[src/rtl/vid_frame_track.sv]
// Video frame tracker: samples horizontal/vertical timing generator outputs,
// locks onto whole frames and emits registered video-port timing and coordinates.
module vid_frame_track #(
   parameter int unsigned XW   = 16,
   parameter int unsigned YW   = 16,
   parameter bit          HPOL = 1'b0,
   parameter bit          VPOL = 1'b0
) (
   input  logic          clk,
   input  logic          rst,
   input  logic          ena,
   input  logic          resync,
   input  logic          h_sync,
   input  logic          h_gate,
   input  logic          h_done,
   input  logic          v_sync,
   input  logic          v_gate,
   input  logic          v_done,
   output logic          v_ena,
   output logic          hsync_o,
   output logic          vsync_o,
   output logic          csync_o,
   output logic          blank_o,
   output logic          de_o,
   output logic [XW-1:0] pix_x,
   output logic [YW-1:0] pix_y,
   output logic          sol,
   output logic          eol,
   output logic          sof,
   output logic          eof,
   output logic [7:0]    frame_cnt,
   output logic          locked
);

   localparam int unsigned CW = 8;

   typedef enum logic {SEARCH = 1'b0, ACTIVE = 1'b1} state_e;

   state_e          state_q, state_d;
   logic            hg_q, hg_d, vg_q, vg_d;
   logic            hsync_q, hsync_d, vsync_q, vsync_d, csync_q, csync_d;
   logic            blank_q, blank_d, de_q, de_d;
   logic [XW-1:0]   pix_x_q, pix_x_d;
   logic [YW-1:0]   pix_y_q, pix_y_d;
   logic            sol_q, sol_d, eol_q, eol_d, sof_q, sof_d, eof_q, eof_d;
   logic [CW-1:0]   frame_cnt_q, frame_cnt_d;

   logic h_rise, h_fall, v_rise, frame_end, is_active;

   assign h_rise    = h_gate & ~hg_q;
   assign h_fall    = ~h_gate & hg_q;
   assign v_rise    = v_gate & ~vg_q;
   assign frame_end = h_done & v_done;
   assign is_active = (state_q == ACTIVE);

   // Vertical generator advances in the same cycle as the horizontal done.
   assign v_ena = ena & h_done;

   // Lock state: resync wins over a coincident frame end.
   always_comb begin
      state_d = state_q;
      if (ena) begin
         case (state_q)
            SEARCH:  if (frame_end && !resync) state_d = ACTIVE;
            ACTIVE:  if (resync) state_d = SEARCH;
            default: state_d = SEARCH;
         endcase
      end
   end

   always_comb begin
      hg_d        = hg_q;
      vg_d        = vg_q;
      hsync_d     = hsync_q;
      vsync_d     = vsync_q;
      csync_d     = csync_q;
      blank_d     = blank_q;
      de_d        = de_q;
      pix_x_d     = pix_x_q;
      pix_y_d     = pix_y_q;
      frame_cnt_d = frame_cnt_q;
      sol_d       = 1'b0;
      eol_d       = 1'b0;
      sof_d       = 1'b0;
      eof_d       = 1'b0;
      if (ena) begin
         hg_d    = h_gate;
         vg_d    = v_gate;
         hsync_d = h_sync ^ HPOL;
         vsync_d = v_sync ^ VPOL;
         csync_d = (h_sync | v_sync) ^ HPOL;
         de_d    = h_gate & v_gate & is_active;
         blank_d = ~(h_gate & v_gate & is_active);
         // Coordinates track inputs regardless of lock; counters saturate.
         if (h_rise)
            pix_x_d = '0;
         else if (h_gate && (pix_x_q != {XW{1'b1}}))
            pix_x_d = pix_x_q + XW'(1);
         if (v_rise)
            pix_y_d = '0;
         else if (h_fall && vg_q && (pix_y_q != {YW{1'b1}}))
            pix_y_d = pix_y_q + YW'(1);
         sol_d = is_active & h_rise & v_gate;
         eol_d = is_active & h_fall & vg_q;
         sof_d = is_active & v_rise;
         eof_d = is_active & frame_end & ~resync;
         if (eof_d)
            frame_cnt_d = frame_cnt_q + CW'(1);
      end
   end

   always_ff @(posedge clk or negedge rst) begin
      if (!rst) begin
         state_q     <= SEARCH;
         hg_q        <= 1'b0;
         vg_q        <= 1'b0;
         hsync_q     <= HPOL;
         vsync_q     <= VPOL;
         csync_q     <= HPOL;
         blank_q     <= 1'b1;
         de_q        <= 1'b0;
         pix_x_q     <= '0;
         pix_y_q     <= '0;
         sol_q       <= 1'b0;
         eol_q       <= 1'b0;
         sof_q       <= 1'b0;
         eof_q       <= 1'b0;
         frame_cnt_q <= '0;
      end else begin
         state_q     <= state_d;
         hg_q        <= hg_d;
         vg_q        <= vg_d;
         hsync_q     <= hsync_d;
         vsync_q     <= vsync_d;
         csync_q     <= csync_d;
         blank_q     <= blank_d;
         de_q        <= de_d;
         pix_x_q     <= pix_x_d;
         pix_y_q     <= pix_y_d;
         sol_q       <= sol_d;
         eol_q       <= eol_d;
         sof_q       <= sof_d;
         eof_q       <= eof_d;
         frame_cnt_q <= frame_cnt_d;
      end
   end

   assign hsync_o   = hsync_q;
   assign vsync_o   = vsync_q;
   assign csync_o   = csync_q;
   assign blank_o   = blank_q;
   assign de_o      = de_q;
   assign pix_x     = pix_x_q;
   assign pix_y     = pix_y_q;
   assign sol       = sol_q;
   assign eol       = eol_q;
   assign sof       = sof_q;
   assign eof       = eof_q;
   assign frame_cnt = frame_cnt_q;
   assign locked    = is_active;

endmodule
[config.mk]
export PLATFORM = asap7
export DESIGN_NAME = vid_frame_track
export DESIGN_NICKNAME = d
export VERILOG_FILES = /design/src/rtl/vid_frame_track.sv
export SDC_FILE = /design/constraint.sdc
export NUM_CORES = 1
export LEC_CHECK = 0
export ABC_AREA = 0
export BUFFER_PORTS_ARGS = -buffer_cell BUFx2_ASAP7_75t_R
export CAP_MARGIN = 15
export CORE_UTILIZATION = 51
export CORNER = TC
export DETAILED_ROUTE_END_ITERATION = 8
export GPL_TIMING_DRIVEN = 0
export PLACE_DENSITY = 0.74
export SLEW_MARGIN = 30
export SYNTH_ARGS = -nofsm -noshare
export SYNTH_HDL_FRONTEND = slang
export SYNTH_SLANG_ARGS = --single-unit
[constraint.sdc]
# times in ps, capacitances in fF
create_clock -name clk -period 280 [get_ports clk]
set_clock_uncertainty 20 [all_clocks]
set_input_delay 56 -clock clk [delete_from_list [all_inputs] [get_ports clk]]
set_output_delay 56 -clock clk [all_outputs]
set_load 1 [all_outputs]
==> results of run 1 <==
## logic make-up after synthesis
kind of cell	share of synthesized area (%)
buffers and inverters	9.09
xor gates and xnor gates	1.76
AOI/OAI and AO/OA	22.7
and+or+nand+nor	23.1
other	0.0960
DFF	43.3
## cell type report
type	count	area (sq um)	area share (%)
Tie cell	52	2.27	3.73
Sequential cell	52	19.7	32.4
Inverter	59	2.65	4.36
Tap cell	68	1.98	3.26
Clock buffer	7	0.612	1.01
Multi-Input combinational cell	198	22.1	36.3
Clock inverter	1	0.0875	0.144
Timing Repair Buffer	119	9.84	16.2
Buffer	17	1.63	2.68
## final timing paths
| path | start | end | slack, ps |
|---|---|---|---|
| max in group asynchronous | rst | de_o | 158 |
| max reg2reg | pix_y[5] | pix_y[6] | -17 |
| max | pix_y[5] | pix_y[6] | -17 |
| min | v_sync | vsync_o | 6 |
| min in group asynchronous | rst | blank_o | 17 |
| min reg2reg | de_o | de_o | 35 |
## sequential cells by signal (all words and copies together), names as in the netlist
| register | flops |
|---|---|
| pix_y | 16 |
| blank_o | 1 |
| de_o | 1 |
| sof | 1 |
| eof | 1 |
| frame_cnt | 8 |
| pix_x | 16 |
| hsync_o | 1 |
| hg_q | 1 |
| vsync_o | 1 |
| csync_o | 1 |
| sol | 1 |
| eol | 1 |
| vg_q | 1 |
| locked | 1 |
## metrics by stage
stage	setup TNS [ps]	hold WS [ps]	std cells	utilization, %
after floorplan	-362	9.33	379	-
final	-224	6.38	573	70.6
after CTS	-237	6.70	557	68.4
after detailed placement	-696	38.0	508	63.5
after global routing	-353	3.06	573	70.6
after global placement	-678	36.8	506	62.9
## metal layers
metal / GRT usage [%] / up-vias / part of all wire (%)
M7: 0 / - / 0
M6: 0 / 0 / 0
M5: 1.93 / 0 / 2.2
M4: 2.34 / 34 / 12
M3: 17.8 / 290 / 48
M2: 23.1 / 2117 / 38
M1: - / 1458 / -
## cell usage after synthesis
library cell / instances
AND2x2: 16
AND3x1: 3
AND4x1: 4
AND5x1: 2
AO21x1: 16
AO221x1: 4
AO221x2: 1
AO22x1: 1
AO32x1: 12
AOI221x1: 2
AOI22x1: 4
BUFx2: 13
BUFx3: 2
BUFx6f: 3
DFFASRHQNx1: 52
INVx1: 59
NAND2x1: 10
NAND2x2: 1
NAND3x1: 1
NOR2x1: 11
NOR3x1: 6
OA211x2: 8
OA21x2: 11
OA22x2: 1
OAI21x1: 11
OAI22x1: 15
OR2x2: 7
OR3x1: 20
OR4x1: 19
OR5x1: 7
TIEHIx1: 1
XNOR2x2: 5
## worst max-delay path, stage by stage, from the launching register on
cell,delay [ps]
DFFASRHQNx1,85
OR2x2,49
OR4x1,50
BUFx6f,25
AO32x1,33
OAI22x1,14
## power by group through the flow
stage               registers, mW  logic (mW)  clock network (mW)
CTS                         0.184       0.157               0.108
finish                      0.185       0.167               0.106
global placement            0.201       0.118                   0
floorplan                   0.198      0.0833                   0
detailed placement          0.201       0.121                   0
global route                0.186       0.175               0.113
## repair_timing
| item | in CTS | in global routing |
|---|---|---|
| hold endpoints to repair | 19 | 0 |
| pin swaps | 8 | 8 |
| resized for setup | 3 | 15 |
| setup endpoints to repair | 33 | 34 |
| hold buffers | 7 | 0 |
| setup buffers | 35 | 16 |
==> flow_metrics.py, run 1 <==
metrics = {
    "detailed_routing": {
        "viasPerCell": 6.80,
        "routed_wl_um": 1010,
        "drtPass1Iterations": 2,
        "final_antenna_net_count": 0,
        "wl_m2_um": 382,
        "routed-wl-m3_um": 485,
        "routedWlPerCell_um": 1.76,
        "drc_errors": 0,
        "drtIter0Drc": 173,
        "vias": 3899,
        "wl_m4_um": 120,
    },
    "pwr": {
        "power_uw": 458,
        "p_sw_share_pct": 36.8,
        "p_clk_share_pct": 23.3,
        "p_int_uw": 289,
        "leakage_nw": 50.8,
        "power_frac_comb_pct": 36.4,
        "pwr-share-seq_pct": 40.3,
        "peakVddDrop_mv": 2.76,
        "power.density_mw_per_mm2": 7520,
        "power.switching_uw": 168,
    },
    "final_layout": {
        "fin_nets": 514,
        "design_area_sq_um": 60.9,
        "final_common_cell": "BUFx2",
        "antenna-diode-count": 0,
        "layout_common_cells": "81 x BUFx2, 55 x INVx1, 52 x BUFx3, 52 x DFFASRHQNx1, 52 x TIEHIx1",
        "drive_above_1_share_pct": 40.6,
        "fillCellCount": 467,
        "area_growth_pct": 33.7,
    },
    "clocking": {
        "clockBufferDepth": 2,
        "clkSlewWorstSetupHoldPaths_ps": 48,
        "tritoncts": "built",
        "cts_root_buf": "BUFx2",
        "cts_sinks": 52,
        "cts.htree.levels": 2,
        "cts_buffers": 5,
        "clk-insertion-delay-late_ps": 59,
    },
    "floorplanning": {
        "die_area_sq_um": 131,
        "num_io_pins": 61,
        "start_util_pct": 52.8,
        "rows": 34,
        "core_area_sq_um": 86.3,
        "die_h_um": 11.5,
        "die_w_um": 11.5,
    },
    "placement": {
        "gp_congestion": 0.544,
        "place_hpwl_um": 682,
        "port_buffers": 59,
        "postPlaceCellArea_sq_um": 54.7,
        "pre_cts_ws_ps": -41.9,
    },
    "logic_synthesis": {
        "synth_top_cell_area_share_pct": 43.3,
        "yosys_warnings": 1,
        "yosys-top-cells-area": "DFFASRHQNx1 43%, INVx1 5.7%, OAI22x1 4.8%",
        "syn_area_sq_um": 45.6,
        "synth.distinct_cells": 32,
        "yosysTopAreaCell": "DFFASRHQNx1",
        "ys_ff_latch": 52,
        "syn_inst": 328,
        "syn_area_per_cell_sq_um": 0.139,
        "yosysSeqAreaShare_pct": 43.3,
    },
    "critical_path": {
        "critical_path_class": "reg2reg",
        "end_kind": "flop",
        "critPathRequiredTime_ps": 304,
        "startpoint_type": "flop",
        "cp_max_fo": 10,
        "arrival_ps": 321,
        "r2r_cells": 5,
    },
    "worst_hold_path": {
        "hp-class": "in2reg",
        "min_path_cells": 3,
    },
    "timing": {
        "slew_viol_final": 0,
        "setup-violations-final": 23,
        "period_share_pct": 106,
        "rsz0062_at_grt": "true",
        "slew_headroom_pct": 80.3,
        "hold_violations": 0,
        "fmax_ghz": 3.37,
        "min_period_ps": 297,
        "tightestPinTransition_ps": 63.0,
        "worst_slack_ps": -17.0,
    },
    "job": {
        "drv_cap": 0,
    },
    "outcome": {
        "status": "complete, but fails checks",
        "violations": "setup timing",
    },
    "global_routing": {
        "grt_max_degree": 22,
        "grt.overflow.total": 0,
        "grt_pass1_wl_um": 1640,
        "grt_pass1_vias": 3490,
        "track_usage_pct": 9.22,
    },
}
Power figures use the tool's default switching activity.
==> inputs of run 2 (changes only) <==
--- a/config.mk
+++ b/config.mk
@@ -12,7 +12,7 @@
 export CORNER = TC
 export DETAILED_ROUTE_END_ITERATION = 8
 export GPL_TIMING_DRIVEN = 0
-export PLACE_DENSITY = 0.74
+export PLACE_DENSITY = 0.79
 export SLEW_MARGIN = 30
 export SYNTH_ARGS = -nofsm -noshare
 export SYNTH_HDL_FRONTEND = slang
==> run 2 against run 1 <==
Compared with the run above: the flow still finishes with violations (setup timing); die area is the same; combinational power fell by 4%; total power decreased by 1.5%; critical endpoint is now pix_x[14].
==> flow_metrics.py, run 2 (same netlist as run 1, synthesis figures left out) <==
metrics = {
    "timing": {
        "slew_headroom_pct": 75.3,
        "rsz0062_at_grt": "true",
        "slew_viol_final": 0,
        "worst_slack_ps": -15.4,
        "setup_tns_ps": -247,
        "setup-violations-final": 25,
        "fmax_ghz": 3.38,
        "min_period_ps": 295,
        "hold_violations": 0,
        "tightestPinTransition_ps": 79.0,
        "period_share_pct": 106,
    },
    "global_routing": {
        "grt.busiest_layer": "M2",
        "gr-usage-m3_pct": 18.6,
        "grt.overflow.total": 0,
        "track_usage_pct": 9.27,
        "grtUsagem4_pct": 2.43,
        "gr-usage-m2_pct": 22.3,
        "grt_max_degree": 21,
        "grt_pass1_wl_um": 1650,
        "grt_pass1_vias": 3492,
    },
    "detailed_routing": {
        "wl_m2_um": 361,
        "routed-wl-m3_um": 521,
        "routed_wl_um": 1040,
        "drc_errors": 0,
        "drtPass1Iterations": 4,
        "final_antenna_net_count": 0,
        "wl_m4_um": 137,
        "drtIter0Drc": 122,
        "viasPerCell": 6.87,
        "routedWlPerCell_um": 1.80,
        "vias": 3978,
    },
    "critical_path": {
        "critPathRequiredTime_ps": 317,
        "startpoint_type": "flop",
        "cp_max_fo": 9,
        "crit_chain": "OR5x1, BUFx6f, OR3x1, BUFx6f, OA211x2, AO221x2",
        "critPathSlowestCell": "DFFASRHQNx1",
        "cpPeakStageDelay_ps": 71,
        "cp_common_cell": "BUFx6f",
        "end_kind": "flop",
        "critical_path_class": "reg2reg",
        "arrival_ps": 333,
    },
    "final_layout": {
        "utilization_pct": 71.8,
        "antenna-diode-count": 0,
        "area_growth_pct": 35.9,
        "layout_common_cells": "78 x BUFx2, 56 x BUFx3, 53 x INVx1, 52 x DFFASRHQNx1, 52 x TIEHIx1",
        "stdcell_count": 579,
        "fillCellCount": 453,
        "fin_nets": 521,
        "final_common_cell": "BUFx2",
        "drive_above_1_share_pct": 41.5,
    },
    "pwr": {
        "p_sw_share_pct": 36.7,
        "power.switching_uw": 166,
        "pwr-share-seq_pct": 41.1,
        "power_frac_comb_pct": 35.7,
        "power_uw": 451,
        "p_int_uw": 286,
        "p_clk_share_pct": 23.2,
        "peakVddDrop_mv": 2.74,
        "power.density_mw_per_mm2": 7290,
        "leakage_nw": 53.1,
    },
    "clocking": {
        "cts_buffers": 5,
        "cts_sinks": 52,
        "clockBufferDepth": 2,
        "tritoncts": "built",
        "clk-insertion-delay-late_ps": 58,
        "cts_root_buf": "BUFx2",
        "clkSlewWorstSetupHoldPaths_ps": 46,
        "cts.htree.levels": 2,
    },
    "outcome": {
        "violations": "setup timing",
        "status": "complete, but fails checks",
    },
    "placement": {
        "place_hpwl_um": 708,
        "port_buffers": 59,
        "dp.cells": 508,
        "gp_congestion": 0.544,
    },
    "floorplanning": {
        "die_w_um": 11.5,
        "die_area_sq_um": 131,
        "rows": 34,
        "core_area_sq_um": 86.3,
        "num_io_pins": 61,
        "start_util_pct": 52.8,
        "die_h_um": 11.5,
    },
    "worst_hold_path": {
        "hp-class": "in2reg",
    },
    "job": {
        "drv_cap": 0,
    },
}
-- run 2: cell type report --
class                           instances  area (sq um)  area share [%]
Clock buffer                            6         0.569           0.919
Sequential cell                        52          19.7            31.8
Tap cell                               68          1.98            3.20
Multi-Input combinational cell        198          22.2            35.9
Tie cell                               52          2.27            3.67
Clock inverter                          1        0.0875           0.141
Buffer                                 16          1.57            2.54
Inverter                               59          2.68            4.33
Timing Repair Buffer                  127          10.8            17.5
-- run 2: final timing paths --
check                              start        end  slack, ps  depth (start not counted)
max in group asynchronous            rst   pix_y[7]        178                          4
worst max-delay path            pix_x[1]  pix_x[14]        -15                          6
min in group asynchronous            rst  pix_x[15]         18                          4
worst min register to register      de_o       de_o         38                          1
worst min-delay path              v_sync    vsync_o          7                          3
worst max register to register  pix_x[1]  pix_x[14]        -15                          6
-- run 2: stage by stage --
stage	setup slack [ps]	cell area, sq um	hold WS, ps
finish	-15.4	61.9	7.33
global route	-19.5	61.9	3.98
CTS	-19.0	59.3	0.0352
detailed placement	-42.5	54.8	39.2
global placement	-40.3	54.3	37.1
floorplan	-26.2	48.0	9.33
-- run 2: routing by layer --
metal | up-vias | part of all wire, %
M7 | - | 0
M6 | 0 | 0
M5 | 0 | 1.9
M4 | 33 | 13
M3 | 324 | 50
M2 | 2151 | 35
M1 | 1470 | -
-- run 2: what timing repair did --
| action | 4_1_cts | 5_1_grt |
|---|---|---|
| endpoints found under the setup margin | 34 | 34 |
| setup buffers | 39 | 21 |
| pin swaps | 12 | 14 |
| hold endpoints to repair | 18 | 7 |
| hold buffers | 4 | 2 |
| resized for setup | 4 | 19 |
-- run 2: power by group through the flow --
stage          Combinational (mW)  Clock (mW)  Sequential, mW
3_3_place_gp                0.118           0           0.201
5_1_grt                     0.168       0.112           0.186
6_report                    0.161       0.105           0.185
4_1_cts                     0.148       0.107           0.186
3_5_place_dp                0.121           0           0.201
2_1_floorplan              0.0833           0           0.198
-- run 2: critical path, delay by kind of cell (launching register included) --
family	cells	cell delay [ps]
and+or+nand+nor	2	87
AOI/OAI and AO/OA	2	68
buffers and inverters	2	47
DFF	1	71
==> inputs of run 3 (changes only) <==
--- a/config.mk
+++ b/config.mk
@@ -6,7 +6,7 @@
 export NUM_CORES = 1
 export LEC_CHECK = 0
 export ABC_AREA = 0
-export BUFFER_PORTS_ARGS = -buffer_cell BUFx2_ASAP7_75t_R
+export BUFFER_PORTS_ARGS = -buffer_cell BUFx4_ASAP7_75t_R
 export CAP_MARGIN = 15
 export CORE_UTILIZATION = 51
 export CORNER = TC
==> run 3 against run 2 <==
Compared with the run above: the flow still finishes with violations (setup timing); worst hold slack lost 2.4 ps; sequential cell count unchanged; total power grew 2.2%; fmax down 1.2%; first-iteration DRC count fell by 11%; final cell count down 0.69%; largest power group unchanged; design area up 1.4%; via count fell by 1.3%; combinational power increased by 6%; clock-buffer cell count increased by 1; worst setup slack lost 3.5 ps.
==> flow_metrics.py, run 3 (same netlist as run 1, synthesis figures left out) <==
metrics = {
    "outcome": {
        "status": "complete, but fails checks",
        "violations": "setup timing",
    },
    "timing": {
        "fmax_ghz": 3.34,
        "setup-violations-final": 26,
        "worst_slack_ps": -19.0,
        "hold_violations": 0,
        "slew_headroom_pct": 57.8,
        "holdWs_ps": 4.95,
        "period_share_pct": 107,
        "setup_tns_ps": -308,
        "min_period_ps": 299,
        "slew_viol_final": 0,
        "tightestPinTransition_ps": 135,
        "rsz0062_at_grt": "true",
    },
    "clocking": {
        "clk-insertion-delay-late_ps": 59,
        "clkSlewWorstSetupHoldPaths_ps": 45,
        "cts.htree.levels": 2,
        "cts_sinks": 52,
        "cts_buffers": 5,
        "cts_root_buf": "BUFx2",
        "tritoncts": "built",
        "clockBufferDepth": 2,
    },
    "final_layout": {
        "area_growth_pct": 37.7,
        "fin_nets": 517,
        "design_area_sq_um": 62.8,
        "drive_above_1_share_pct": 40.8,
        "final_common_cell": "BUFx4",
        "utilization_pct": 72.8,
        "layout_common_cells": "58 x BUFx4, 57 x BUFx3, 54 x INVx1, 52 x DFFASRHQNx1, 52 x TIEHIx1",
        "antenna-diode-count": 0,
    },
    "job": {
        "drv_cap": 0,
    },
    "detailed_routing": {
        "routedWlPerCell_um": 1.82,
        "drtIter0Drc": 108,
        "viasPerCell": 6.83,
        "drtPass1Iterations": 4,
        "drc_errors": 0,
        "vias": 3928,
        "routed_wl_um": 1050,
        "final_antenna_net_count": 0,
    },
    "placement": {
        "postPlaceCellArea_sq_um": 56.0,
        "place_hpwl_um": 693,
        "gp_congestion": 0.541,
        "port_buffers": 59,
    },
    "critical_path": {
        "critPathRequiredTime_ps": 300,
        "arrival_ps": 319,
        "end_kind": "flop",
        "ff2ff_setup_slack_ps": -19,
        "rr_startpoint": "pix_y[2]",
        "critical_path_class": "reg2reg",
        "startpoint_type": "flop",
        "crit_start": "pix_y[2]",
        "cp_max_fo": 10,
    },
    "worst_hold_path": {
        "hold_path.startpoint": "resync",
        "hp-class": "in2reg",
    },
    "floorplanning": {
        "rows": 34,
        "core_area_sq_um": 86.3,
        "num_io_pins": 61,
        "die_h_um": 11.5,
        "die_area_sq_um": 131,
        "start_util_pct": 52.8,
        "die_w_um": 11.5,
    },
    "global_routing": {
        "grt_pass1_wl_um": 1670,
        "gr-usage-m3_pct": 18.6,
        "grt_pass1_vias": 3487,
        "grt.overflow.total": 0,
        "gr-usage-m2_pct": 22.5,
        "grt.busiest_layer": "M2",
        "grt_max_degree": 53,
        "track_usage_pct": 9.44,
        "grtUsagem4_pct": 2.89,
    },
    "pwr": {
        "peakVddDrop_mv": 2.70,
        "power_uw": 461,
        "power.density_mw_per_mm2": 7350,
        "leakage_nw": 57.1,
    },
}
==> run 3: layer usage <==
layer / vias up / routed length [um]
M3: 332 / 520
M1: 1463 / -
M6: 0 / 0
M2: 2095 / 375
M4: 36 / 126
M5: 2 / 26
M7: - / 0
==> run 3: critical path, cell delays in order (launching register included) <==
cell,delay (ps)
DFFASRHQNx1,81
OR5x1,59
OR4x1,46
BUFx6f,25
AO32x1,34
OAI22x1,14
==> run 3: repair_timing <==
action / in CTS / in global routing
setup endpoints to repair: 37 / 38
pin swaps: 14 / 19
gates resized for setup: 11 / 14
hold buffers: 3 / 0
setup buffers: 40 / 18
cloned: 0 / 1
endpoints found under the hold margin: 37 / 0
==> run 3: final timing paths <==
| kind | to | depth (start not counted) |
|---|---|---|
| worst min-delay path | locked | 3 |
| worst max register to register | pix_y[4] | 5 |
| worst min register to register | de_o | 1 |
| max in group asynchronous | blank_o | 2 |
| min in group asynchronous | pix_x[5] | 2 |
| worst max-delay path | pix_y[4] | 5 |
==> run 3: cell type report <==
cell class / count / area [sq um]
Inverter: 59 / 2.67
Tap cell: 68 / 1.98
Timing Repair Buffer: 121 / 11.6
Buffer: 18 / 1.81
Multi-Input combinational cell: 198 / 22.1
Sequential cell: 52 / 19.7
Clock buffer: 7 / 0.642
Tie cell: 52 / 2.27
Fill cell: 460 / 23.5
==> run 3: where the power goes <==
part	leakage, nW	switching [mW]	internal (mW)
clock network	0.716	0.0674	0.0368
registers	8.10	0.0143	0.172
logic	48.3	0.0824	0.0887
total	57.1	0.164	0.297
==> run 3: through the flow <==
stage | instances | worst slack [ps]
3_5_place_dp | 506 | -43.6
2_1_floorplan | 379 | -26.2
6_report | 575 | -19.0
3_3_place_gp | 506 | -40.6
4_1_cts | 556 | -12.7
5_1_grt | 575 | -22.2
